<file path="config.mk">
export PLATFORM = ihp-sg13g2
export DESIGN_NAME = mem_panel_ctrl
export DESIGN_NICKNAME = d
export VERILOG_FILES = /design/src/rtl/mem_panel_ctrl.sv
export SDC_FILE = /design/constraint.sdc
export NUM_CORES = 1
export LEC_CHECK = 0
export BUFFER_PORTS_ARGS = -buffer_cell sg13g2_buf_2
export CAP_MARGIN = 20
export CORE_MARGIN = 24
export CORE_UTILIZATION = 45
export DETAILED_ROUTE_END_ITERATION = 6
export GPL_ROUTABILITY_DRIVEN = 1
export PLACE_DENSITY = 0.8
export SLEW_MARGIN = 15
export SYNTH_ARGS = -nofsm -noshare
export SYNTH_HDL_FRONTEND = slang
export SYNTH_SLANG_ARGS = --single-unit
</file>
<file path="constraint.sdc">
create_clock -name clk -period 1.5 [get_ports clk]
set_clock_uncertainty 0.05 [all_clocks]
set_input_delay 0.3 -clock clk [delete_from_list [all_inputs] [get_ports clk]]
set_output_delay 0.3 -clock clk [all_outputs]
set_load 0.03 [all_outputs]
</file>
<file path="src/rtl/mem_panel_ctrl.sv">
// Front-panel memory controller: debounced buttons drive address load, write and
// next-address commands, each followed by an automatic read-back for the display.
module mem_panel_ctrl #(
   parameter int unsigned ADDR_W          = 10,
   parameter int unsigned DATA_W          = 16,
   parameter int unsigned DEBOUNCE_CYCLES = 4
) (
   input  logic              clk,
   input  logic              rst_n,
   input  logic [15:0]       SW,
   input  logic              BTN_addr,
   input  logic              BTN_write,
   input  logic              BTN_next,
   output logic [ADDR_W-1:0] mem_addr,
   output logic [DATA_W-1:0] mem_wdata,
   output logic              mem_we,
   input  logic [DATA_W-1:0] mem_rdata,
   output logic [15:0]       out,
   output logic [ADDR_W-1:0] addr_out,
   output logic              busy
);

   localparam int unsigned NBTN     = 3;
   localparam int unsigned CNT_W    = $clog2(DEBOUNCE_CYCLES + 1);
   localparam int unsigned BTN_ADDR = 0;
   localparam int unsigned BTN_WR   = 1;
   localparam int unsigned BTN_NEXT = 2;

   typedef enum logic [1:0] {IDLE, WR, RD, CAP} state_t;

   logic [NBTN-1:0]   btn_raw;
   logic [NBTN-1:0]   sync1;
   logic [NBTN-1:0]   sync2;
   logic [NBTN-1:0]   level;
   logic [NBTN-1:0]   pulse;
   logic [CNT_W-1:0]  cnt [NBTN];

   state_t            state;
   logic [ADDR_W-1:0] addr_reg;
   logic [DATA_W-1:0] wdata_reg;

   assign btn_raw   = {BTN_next, BTN_write, BTN_addr};
   assign mem_addr  = addr_reg;
   assign addr_out  = addr_reg;
   assign mem_wdata = wdata_reg;

   // Synchronize, debounce and edge-detect; pulse rises together with the accepted level.
   always_ff @(posedge clk or negedge rst_n) begin
      if (!rst_n) begin
         sync1 <= '0;
         sync2 <= '0;
         level <= '0;
         pulse <= '0;
         for (int i = 0; i < NBTN; i++) cnt[i] <= '0;
      end else begin
         sync1 <= btn_raw;
         sync2 <= sync1;
         for (int i = 0; i < NBTN; i++) begin
            if (sync2[i] == level[i]) begin
               cnt[i]   <= '0;
               pulse[i] <= 1'b0;
            end else if (cnt[i] == CNT_W'(DEBOUNCE_CYCLES - 1)) begin
               cnt[i]   <= '0;
               level[i] <= sync2[i];
               pulse[i] <= sync2[i];
            end else begin
               cnt[i]   <= cnt[i] + CNT_W'(1);
               pulse[i] <= 1'b0;
            end
         end
      end
   end

   // Command sequencer; pulses outside IDLE are ignored rather than queued.
   always_ff @(posedge clk or negedge rst_n) begin
      if (!rst_n) begin
         state     <= IDLE;
         addr_reg  <= '0;
         wdata_reg <= '0;
         out       <= '0;
         mem_we    <= 1'b0;
         busy      <= 1'b0;
      end else begin
         mem_we <= 1'b0;
         case (state)
            IDLE: begin
               if (pulse[BTN_ADDR]) begin
                  addr_reg <= SW[ADDR_W-1:0];
                  state    <= RD;
                  busy     <= 1'b1;
               end else if (pulse[BTN_WR]) begin
                  wdata_reg <= DATA_W'(SW);
                  mem_we    <= 1'b1;
                  state     <= WR;
                  busy      <= 1'b1;
               end else if (pulse[BTN_NEXT]) begin
                  addr_reg <= addr_reg + ADDR_W'(1);
                  state    <= RD;
                  busy     <= 1'b1;
               end
            end
            WR:  state <= RD;
            RD:  state <= CAP;
            CAP: begin
               out   <= 16'(mem_rdata);
               busy  <= 1'b0;
               state <= IDLE;
            end
            default: state <= IDLE;
         endcase
      end
   end

endmodule

</file>
# After elaboration in Yosys (flattened, before gate mapping)
# Cells that the tools add are included.
[op_classes]
n_addsub = 4
eq_ne = 11
n_mux = 26
n_bitwise = 4
reduce_logical = 9
[op_table]
columns = ["cell", "n"]
rows = [
  ["$mux 10", 3],
  ["$mux 3", 6],
  ["$mux 1", 12],
  ["$add 10x1->10 const B", 1],
  ["$add 3x1->3 const B", 3],
  ["$eq 3x2->1 const B", 3],
  ["$pmux 2 s4", 1],
  ["$reduce_and 2->1", 4],
  ["$mux 2", 3],
  ["$reduce_and 3->1", 2],
  ["$eq 2x2->1 const B", 2],
  ["$ne 4x4->1 const B", 1],
  ["$not 1->1", 4],
  ["$reduce_bool 2->1", 2],
  ["$eq 1x1->1", 3],
  ["$eq 2x1->1 const B", 1],
  ["$logic_not 2->1", 1],
  ["$ne 2x2->1 const B", 1],
  ["$pmux 1 s2", 1],
]
[totals]
ff_bits = 67
input_bits = 37
output_inout_bits = 54
wordCells = 69

# Logic depth before layout (Yosys ltp)
# Gate-level depths: netlist of run 1.
[logic_depth]
word_depth = 4
depth_mapped = 7
depth_no_buf = 4

# Least setup slack after synthesis of run 1
# No wires, ideal clock.
[synth_timing]
path_kind = "reg2reg"
start = "reg addr_reg[0], in the netlist addr_out[0]"
end = "reg addr_reg[9], in the netlist addr_out[9]"
setup_ns = 0.138
t_arrival_ns = 1.113
required_ns = 1.312
slack_ns = 0.199
stages_incl_launch_ff = 5
path_buffers = 0
synth_period_minus_slack_ns = 1.301
path_cell_list = "dfrbpq_1 nand4_1 nor4_1 mux2_1 a221oi_1"
[synth_between]
elab_chain_len = 4
[synth_lines]
columns = ["element", "line_no", "rtl"]
rows = [
  ["start, declared", "39", "logic [ADDR_W-1:0] addr_reg;"],
  ["start signal, assigned", "88", "addr_reg <= SW[ADDR_W-1:0];"],
  ["start signal, assigned", "97", "addr_reg <= addr_reg + ADDR_W'(1);"],
  ["$add 10x1->10", "97", ""],
  ["$mux 10", "96", "end else if (pulse[BTN_NEXT]) begin"],
  ["$mux 10", "91", "end else if (pulse[BTN_WR]) begin"],
  ["$mux 10", "87", "if (pulse[BTN_ADDR]) begin"],
]
# No other way between the ends. The select of a mux whose other input is x is not followed.
# A chain may end at the register's enable or synchronous reset.

# Worst setup path in the final report of run 1
[layout_timing]
start = "reg addr_reg[2], in the netlist addr_out[2]"
end = "reg addr_reg[9], in the netlist addr_out[9]"
# The elaborated chain is that of the path after synthesis.

==> results of run 1 <==
cell families after synthesis:
| family | Yosys count |
|---|---|
| AND/OR/NAND/NOR | 61 |
| AO/OA/AOI/OAI | 26 |
| flip-flops | 67 |
| XOR/XNOR | 6 |
| buffers and inverters | 34 |
| multiplexers | 39 |
registers in the layout, summed over array words and instances, names as in the netlist:
signal / cells
level: 3
mem_we: 1
cnt: 9
out: 16
sync2: 3
sync1: 3
mem_wdata: 16
busy: 1
state: 2
pulse: 3
addr_out: 10
path summary, 6_finish.rpt:
check                                             start                         to  slack [ns]  cells after the start
max in group asynchronous                         rst_n    addr_out[5]$_DFFE_PN0P_        0.83                      3
worst min-delay path                              SW[7]    addr_out[7]$_DFFE_PN0P_        0.10                      3
worst max register to register  addr_out[2]$_DFFE_PN0P_    addr_out[9]$_DFFE_PN0P_        0.17                      4
worst min register to register       sync1[1]$_DFF_PN0_         sync2[1]$_DFF_PN0_        0.14                      0
worst max-delay path            addr_out[2]$_DFFE_PN0P_    addr_out[9]$_DFFE_PN0P_        0.17                      4
min in group asynchronous                         rst_n  mem_wdata[15]$_DFFE_PN0P_        0.24                      2
Yosys cell counts (2+ instances only):
| cell | count | area share (%) |
|---|---|---|
| a21oi_1 | 6 | 1.1 |
| a221oi_1 | 4 | 1.1 |
| a22oi_1 | 5 | 1.1 |
| and2_1 | 2 | 0.35 |
| buf_1 | 14 | 2.0 |
| buf_4 | 3 | 0.85 |
| buf_8 | 2 | 0.92 |
| dfrbpq_1 | 67 | 64 |
| inv_1 | 14 | 1.5 |
| mux2_1 | 39 | 14 |
| nand2_1 | 15 | 2.1 |
| nand2b_1 | 2 | 0.35 |
| nand3_1 | 2 | 0.35 |
| nor2_1 | 22 | 3.1 |
| nor3_1 | 6 | 1.1 |
| nor4_1 | 6 | 1.3 |
| o21ai_1 | 10 | 1.8 |
| or2_1 | 2 | 0.35 |
| xnor2_1 | 6 | 1.7 |
critical path, stage by stage (launching register included):
cell,delay [ns]
dfrbpq_1,0.24
nand4_1,0.36
nor4_1,0.25
mux2_1,0.20
a221oi_1,0.08
metrics by stage:
| stage | hold WS [ns] | instances |
|---|---|---|
| after detailed placement | 0.1342 | 327 |
| after global placement | 0.1344 | 327 |
| final | 0.1039 | 360 |
| after global routing | 0.08099 | 360 |
| after CTS | 0.09582 | 360 |
| after floorplan | 0.1336 | 233 |
power breakdown:
group	total, mW	internal (mW)	switching [mW]
clock network	1.33	0.828	0.501
registers	3.57	3.30	0.263
logic	1.88	0.788	1.09
total	6.78	4.92	1.86
metal layers:
| layer | up-vias | GRT usage, % | part of all wire [%] |
|---|---|---|---|
| Metal3 | 38 | 9.249 | 46 |
| Metal1 | 1091 | - | - |
| Metal5 | - | 0 | 0.020 |
| Metal4 | 2 | 0.03804 | 1.6 |
| Metal2 | 891 | 14.80 | 52 |
layout by cell type (no fill, tap or decap), types with 3 or more instances in the layout:
| cell | count |
|---|---|
| buf_2 | 93 |
| dfrbpq_1 | 67 |
| mux2_1 | 39 |
| inv_1 | 27 |
| nor2_1 | 22 |
| buf_1 | 20 |
| buf_8 | 16 |
| nand2_1 | 15 |
| o21ai_1 | 10 |
| xnor2_1 | 6 |
| nor4_1 | 6 |
| nor3_1 | 6 |
| a21oi_1 | 6 |
| a22oi_1 | 5 |
| a221oi_1 | 4 |
| dlygate4sd3_1 | 3 |
final cells by class:
cell class | count | share of cell area [%]
sequential | 67 | 50.81
multi-input combinational | 132 | 24.49
timing repair buffer | 116 | 16.07
clock buffer | 17 | 6.067
inverter | 15 | 1.461
clock inverter | 13 | 1.096
what timing repair did:
action / 4_1_cts / 5_1_grt
resized for setup: 0 / 0
hold buffers: 3 / 0
hold endpoints to repair: 3 / 0
==> flow_summary_export.csv, run 1 <==
group,metric,value,unit
timing,slew-limit-headroom,85.18,%
drt,wirelength,9786,um
global_route,grt_max_degree,17,
layout,fin_util,59.39,%
timing,finalSetupViolCount,0,
timing,drv_fanout,1,
synth,synth-simple-area-share,10.04,%
global_route,antenna_found_initial,0,
worst_setup_path,cp-end-kind,"register",
timing,fin_ws,0.1716,ns
global_route,grt_pass1_vias,2179,
placed_design,portBuffers,90,
timing,tightest_slew,0.3716,ns
synth,synthMuxAreaShare,13.74,%
cts,clk_latency,0.33,ns
die,die_y,155.0,um
die,dieArea,24020,um^2
drt,viasPerCell,5.617,
die,die_x,155.0,um
placed_design,postPlaceCellArea,5948,um^2
layout,fillCellCount,553,
synth,ys_ff_latch,67,
die,rows,27,
cts,cts_setup_buffers,0,
status,status,"complete, but fails checks",
cts,clockBufferDepth,2,
drt,ant_nets,0,
drt,wl_metal4,156,um
power_and_ir_drop,p_leak,321.9,nW
run,maxCapViolCount,0,
drt,drc,0,
synth,synth-compound-area-share,5.245,%
global_route,grt_first_pass_wirelength,15220,um
timing,maxSlewViolCount,0,
drt,first_pass_iters,4,
cts,path_clk_slew,0.03,ns
layout,n_antenna_cell,0,
placed_design,place_congestion,0.5442,
timing,grt_setup_unrepaired,"no",
hold_path,holdCritPathClass,"primary input to register",
layout,fin_nets,386,
die,core,10880,um^2
layout,areaGrowthSynthToFinish,25.40,%
die,initial_core_util,47.36,%
timing,finalSetupTns,0,ns
placed_design,dp_hpwl,7781,um
synth,ys.warnings.count,1,
synth,synth_comb_area_leader,"multiplexers",
drt,first_iter_violations,110,
global_route,grt_use_total,5.865,%
drt,drt-metal2-wl,5095,um
cts,clock_sinks,67,
worst_setup_path,critical_path_class,"register to register",
placed_design,pre_cts_ws,0.1891,ns
die,taps,0,
drt,via_count,2022,
die,io_pins,91,
layout,final_area,6459,um^2
timing,hold_violations,0,
synth,syn-instance-count,233,
worst_setup_path,start_kind,"register",
cts,cts_tree,"built",
power_and_ir_drop,p_total,6.778,mW
layout,multiInputGateArea,1582,um^2
power_and_ir_drop,power_density,1049,nW/um^2
timing,fin_crit,1.328,ns
layout,post_route_cells_drive_above_1_share,31.39,%
power_and_ir_drop,vdd_drop_max,6211,uV
synth,postSynthAreaPerCell,22.11,um^2
synth,synth_xor_area_share,1.691,%
global_route,gr-total-overflow,0,
worst_setup_path,cp.required,1.64,ns
synth,yosys.cell_types.count,25,
cts,cts_buffers,17,
cts,cts-htree-levels,4,
synth,syn_nets,270,
synth,seq_area_frac_synth,63.72,%
drt,detail_route.wl_per_cell,27.18,um
cts,cts-root-buf,"buf_4",
worst_setup_path,critical_path_arrival,1.47,ns
worst_setup_path,worstPathMaxFanout,6,
synth,synth_flop_cell,"dfrbpq_1",
drt,route.metal3.wl,4531,um
timing,max_freq,0.7528,GHz
synth,syn_area,5151,um^2
timing,fin_crit_sh,88.56,%
status,violations,"max-fanout violations",
layout,regArea,3282,um^2
Power figures use the tool's default switching activity.
==> run 2: changes to the inputs <==
CORE_MARGIN = 20   (was 24)
==> run 2 against run 1 <==
- hold slack improved by 0.0087 ns
- combinational power is essentially flat
- highest routed layer is now Metal4
- the flow still finishes with violations (max-fanout violations)
- critical path depth unchanged
- total power increased by 0.11%
- flip-flop and latch count did not move
- sequential share of layout area down 0.14 points
- global-route usage is 0.46 points higher
- sequential power hardly changed
- non-clock buffer count increased by 1
- worst setup slack improved by 0.042 ns
- count of clock-buffer cells in the layout stayed put
- first-iteration DRC count shrank 22%
==> flow_summary_export.csv, run 2 (synthesis gave the netlist of run 1 again) <==
group,metric,value,unit
cts,cts_setup_buffers,0,
die,rows,27,
worst_setup_path,cp-end-kind,"register",
cts,path_clk_slew,0.03,ns
run,maxCapViolCount,0,
drt,wirelength,9738,um
drt,ant_nets,0,
timing,maxSlewViolCount,0,
status,violations,"max-fanout violations",
power_and_ir_drop,p_leak,321.6,nW
drt,first_pass_iters,4,
layout,n_antenna_cell,0,
cts,cts-htree-levels,4,
drt,drc,0,
layout,fin_nets,387,
die,io_pins,91,
power_and_ir_drop,vdd_drop_max,8707,uV
power_and_ir_drop,power_density,1048,nW/um^2
status,status,"complete, but fails checks",
timing,finalSetupViolCount,0,
global_route,grt_pass1_vias,2259,
timing,slew-limit-headroom,86.66,%
layout,post_route_cells_drive_above_1_share,31.30,%
worst_setup_path,critical_path_arrival,1.42,ns
hold_path,holdCritPathClass,"primary input to register",
die,core,10880,um^2
drt,route.metal3.wl,4550,um
layout,final_area,6477,um^2
global_route,grt_max_degree,17,
worst_setup_path,reg2reg_slack,0.21,ns
worst_setup_path,start_kind,"register",
global_route,grt_first_pass_wirelength,14950,um
cts,cts_tree,"built",
drt,first_iter_violations,86,
drt,viasPerCell,5.756,
die,initial_core_util,47.36,%
timing,grt_setup_unrepaired,"no",
cts,cts-root-buf,"buf_4",
worst_setup_path,critical_path_class,"register to register",
layout,areaGrowthSynthToFinish,25.75,%
timing,drv_fanout,1,
timing,fin_crit_sh,85.73,%
layout,layout_common_cells,"91 x buf_2, 67 x dfrbpq_1, 39 x mux2_1",
die,die_x,147.0,um
drt,via_count,2078,
worst_setup_path,worstPathMaxFanout,7,
cts,clk_latency,0.33,ns
cts,clock_sinks,67,
timing,hold_violations,0,
drt,detail_route.wl_per_cell,26.98,um
timing,max_freq,0.7776,GHz
placed_design,place_congestion,0.5625,
placed_design,postPlaceCellArea,5966,um^2
global_route,antenna_found_initial,0,
cts,cts_buffers,17,
placed_design,dp_hpwl,7652,um
global_route,gr-total-overflow,0,
drt,wl_metal4,76,um
die,dieArea,21610,um^2
placed_design,portBuffers,90,
worst_setup_path,cp.required,1.64,ns
timing,fin_crit,1.286,ns
cts,clockBufferDepth,2,
layout,final_common_cell,"buf_2",
die,die_y,147.0,um
timing,tightest_slew,0.3345,ns
global_route,grt_use_total,6.328,%
drt,drt-metal2-wl,5111,um
timing,finalSetupTns,0,ns
die,taps,0,
drt,highest_layer,"Metal4",
-- run 2: changes by cell type in the layout (fill, tap and decap cells not counted) --
cell	before	now
buf_1	20	21
buf_2	93	91
buf_4	1	3
-- run 2: worst paths after layout --
check	cells after the start	to	startpoint
hold / removal	3	addr_out[0]$_DFFE_PN0P_	SW[0]
max in group asynchronous	3	pulse[1]$_DFF_PN0_	rst_n
setup / recovery	4	addr_out[8]$_DFFE_PN0P_	addr_out[1]$_DFFE_PN0P_
min in group asynchronous	1	mem_wdata[11]$_DFFE_PN0P_	rst_n
setup reg to reg	4	addr_out[8]$_DFFE_PN0P_	addr_out[1]$_DFFE_PN0P_
hold reg to reg	0	sync2[2]$_DFF_PN0_	sync1[2]$_DFF_PN0_
-- run 2: what timing repair did --
action / in CTS / in global routing
endpoints found under the hold margin: 3 / 0
hold buffers: 3 / 0
gates resized for setup: 0 / 0
-- run 2: area by class of cell --
type / count / area [um^2]
clock buffer: 17 / 391.9
clock inverter: 13 / 70.76
fill: 555 / 4398
inverter: 15 / 94.35
multi-input combinational: 132 / 1582
sequential: 67 / 3282
timing repair buffer: 117 / 1056
-- run 2: worst max-delay path, stage by stage (launching register included) --
cell      delay, ns
dfrbpq_1       0.24
nand4_1        0.32
nor4_2         0.21
mux2_1         0.20
a221oi_1       0.12
-- run 2: layer usage --
layer,vias up,track usage (%)
Metal2,974,15.02
Metal4,0,0
Metal3,15,10.77
Metal1,1089,-
Metal5,-,0
-- run 2: report_power, final --
group	internal [mW]	switching [mW]
sequential	3.30	0.262
clock	0.828	0.504
combinational	0.790	1.10
-- run 2: stage by stage --
step           hold slack [ns]  power [mW]  utilization [%]  cells  worst slack, ns
3_5_place_dp            0.1350       5.490            54.85    328           0.2217
2_1_floorplan           0.1336       4.827                -    233           0.1992
4_1_cts                0.09775       6.852            59.56    361           0.1974
6_report                0.1126       6.786            59.56    361           0.2140
5_1_grt                0.08333       7.082            59.56    361           0.1377
3_3_place_gp            0.1351       5.427            54.85    328           0.2540
==> run 3: changes to the inputs <==
CORE_MARGIN = 22   (was 20)
CORE_UTILIZATION = 33   (was 45)
PLACE_DENSITY = 0.64   (was 0.8)
==> run 3 against run 2 <==
- the flow still finishes with violations (max-fanout violations)
- final area down 0.14%
- flip-flop and latch count unchanged
- via count down 4.7%
- core utilization down 17 points
- worst setup slack worse by 0.015 ns
- critical path depth unchanged
==> flow_summary_export.csv, run 3 (synthesis gave the netlist of run 1 again) <==
group,metric,value,unit
layout,layout_common_cells,"98 x buf_2, 67 x dfrbpq_1, 39 x mux2_1",
timing,hold_violations,0,
run,maxCapViolCount,0,
power_and_ir_drop,clock_power_share,19.8,%
cts,clock_sinks,67,
layout,n_antenna_cell,0,
placed_design,dp.cells,327,
layout,final_common_cell,"buf_2",
worst_setup_path,cp.required,1.65,ns
cts,post_cts_resized,0,
drt,first_iter_violations,77,
global_route,gr-total-overflow,0,
global_route,grt_pass1_vias,2218,
hold_path,holdCritStartpoint,"SW[9]",
timing,fin_crit,1.301,ns
layout,fillCellCount,921,
timing,max_freq,0.7686,GHz
worst_setup_path,timing.rr.start,"addr_out[1]$_DFFE_PN0P_",
global_route,antenna_found_initial,0,
drt,wirelength,9898,um
drt,detail_route.wl_per_cell,27.49,um
drt,via_count,1981,
layout,layoutNonFillerInstCount,360,
status,status,"complete, but fails checks",
power_and_ir_drop,power.internal,4.923,mW
power_and_ir_drop,p_leak,579.0,nW
die,die_y,168.9,um
worst_setup_path,critical_path_arrival,1.45,ns
timing,tightest_slew,0.3367,ns
worst_setup_path,start_kind,"register",
worst_setup_path,ff2ff_path_depth,4,
die,initial_core_util,34.12,%
global_route,grt_use_total,4.874,%
global_route,grt_max_degree,17,
power_and_ir_drop,vdd_drop_max,23500,uV
die,core,15100,um^2
placed_design,portBuffers,90,
status,violations,"max-fanout violations",
drt,drc,0,
cts,cts-root-buf,"buf_4",
worst_setup_path,critical_path_class,"register to register",
hold_path,holdCritPathClass,"primary input to register",
timing,maxSlewViolCount,0,
power_and_ir_drop,p_seq_share,52.6,%
cts,cts-htree-levels,4,
placed_design,postPlaceCellArea,5957,um^2
cts,path_clk_slew,0.03,ns
cts,clk_latency,0.33,ns
power_and_ir_drop,switching_share,27.31,%
global_route,grt_first_pass_wirelength,15190,um
layout,fin_util,42.85,%
die,io_pins,91,
cts,cts_buffers,17,
power_and_ir_drop,pwr-share-comb,27.6,%
placed_design,place_congestion,0.5295,
die,die_x,168.9,um
layout,post_route_cells_drive_above_1_share,32.78,%
cts,cts_tree,"built",
power_and_ir_drop,power_density,1047,nW/um^2
placed_design,dp_hpwl,7881,um
power_and_ir_drop,power.switching,1.850,mW
timing,slew-limit-headroom,86.57,%
timing,finalSetupViolCount,0,
layout,multiInputGateArea,1582,um^2
drt,viasPerCell,5.503,
cts,clockBufferDepth,2,
worst_setup_path,reg2reg_slack,0.20,ns
drt,first_pass_iters,4,
timing,grt_setup_unrepaired,"no",
die,rows,32,
hold_path,holdPathEnd,"addr_out[9]$_DFFE_PN0P_",
die,taps,0,
worst_setup_path,worstPathMaxFanout,7,
drt,ant_nets,0,
die,dieArea,28540,um^2
layout,fin_nets,386,
timing,finalSetupTns,0,ns
layout,areaGrowthSynthToFinish,25.57,%
worst_setup_path,r2r_end,"addr_out[9]$_DFFE_PN0P_",
worst_setup_path,cp-end-kind,"register",
hold_path,hold_depth,3,
layout,final_area,6468,um^2
layout,regArea,3282,um^2
timing,fin_crit_sh,86.73,%
timing,drv_fanout,1,
run 3: cell count changes in the layout (fill, tap and decap cells not counted), sizes merged:
cell	change
buf	-1
run 3: cell type report:
type                            instances  area share (%)
Multi-Input combinational cell        132           24.46
Timing Repair Buffer                  116           16.19
Sequential cell                        67           50.74
Clock buffer                           17           6.059
Clock inverter                         13           1.094
Inverter                               15           1.459
run 3: worst max-delay path, cell delays in order, from the launching register on:
cell	delay, ns
dfrbpq_1	0.24
nand4_1	0.32
nor4_1	0.27
mux2_1	0.21
a221oi_1	0.07
run 3: how the worst max path moves through the flow:
stage | startpoint | endpoint | slack (ns) | cells past startpoint
after floorplan | addr_out[0]$_DFFE_PN0P_ | addr_out[9]$_DFFE_PN0P_ | 0.20 | 4
after global placement | addr_out[2]$_DFFE_PN0P_ | addr_out[9]$_DFFE_PN0P_ | 0.24 | 4
after detailed placement | addr_out[2]$_DFFE_PN0P_ | addr_out[9]$_DFFE_PN0P_ | 0.23 | 4
after CTS | addr_out[1]$_DFFE_PN0P_ | addr_out[9]$_DFFE_PN0P_ | 0.21 | 4
after global routing | addr_out[1]$_DFFE_PN0P_ | addr_out[9]$_DFFE_PN0P_ | 0.08 | 4
final | addr_out[1]$_DFFE_PN0P_ | addr_out[9]$_DFFE_PN0P_ | 0.20 | 4
run 3: timing repair:
| item | in CTS | in global routing |
|---|---|---|
| hold endpoints to repair | 3 | 0 |
| setup buffers | 0 | 0 |
| hold buffers | 3 | 0 |
run 3: stage by stage:
| stage | total power [mW] | hold slack [ns] | worst slack [ns] |
|---|---|---|---|
| floorplan | 4.827 | 0.1336 | 0.1992 |
| global placement | 5.450 | 0.1354 | 0.2359 |
| detailed placement | 5.490 | 0.1362 | 0.2254 |
| CTS | 6.860 | 0.08631 | 0.2117 |
| global route | 7.101 | 0.07359 | 0.08125 |
| finish | 6.773 | 0.09847 | 0.1990 |
run 3: metal layers:
layer | wire length (um) | up-vias | global-route usage, %
Metal5 | 0 | - | 0
Metal4 | 75 | 0 | 0
Metal3 | 4704 | 14 | 8.299
Metal2 | 5118 | 881 | 11.56
Metal1 | - | 1086 | -
run 3: power groups by stage:
| stage | registers (mW) | clock network, mW | logic [mW] |
|---|---|---|---|
| 2_1_floorplan | 4.02 | 0 | 0.805 |
| 3_3_place_gp | 3.57 | 0 | 1.88 |
| 3_5_place_dp | 3.59 | 0 | 1.90 |
| 4_1_cts | 3.57 | 1.37 | 1.92 |
| 5_1_grt | 3.62 | 1.46 | 2.02 |
| 6_report | 3.56 | 1.34 | 1.87 |
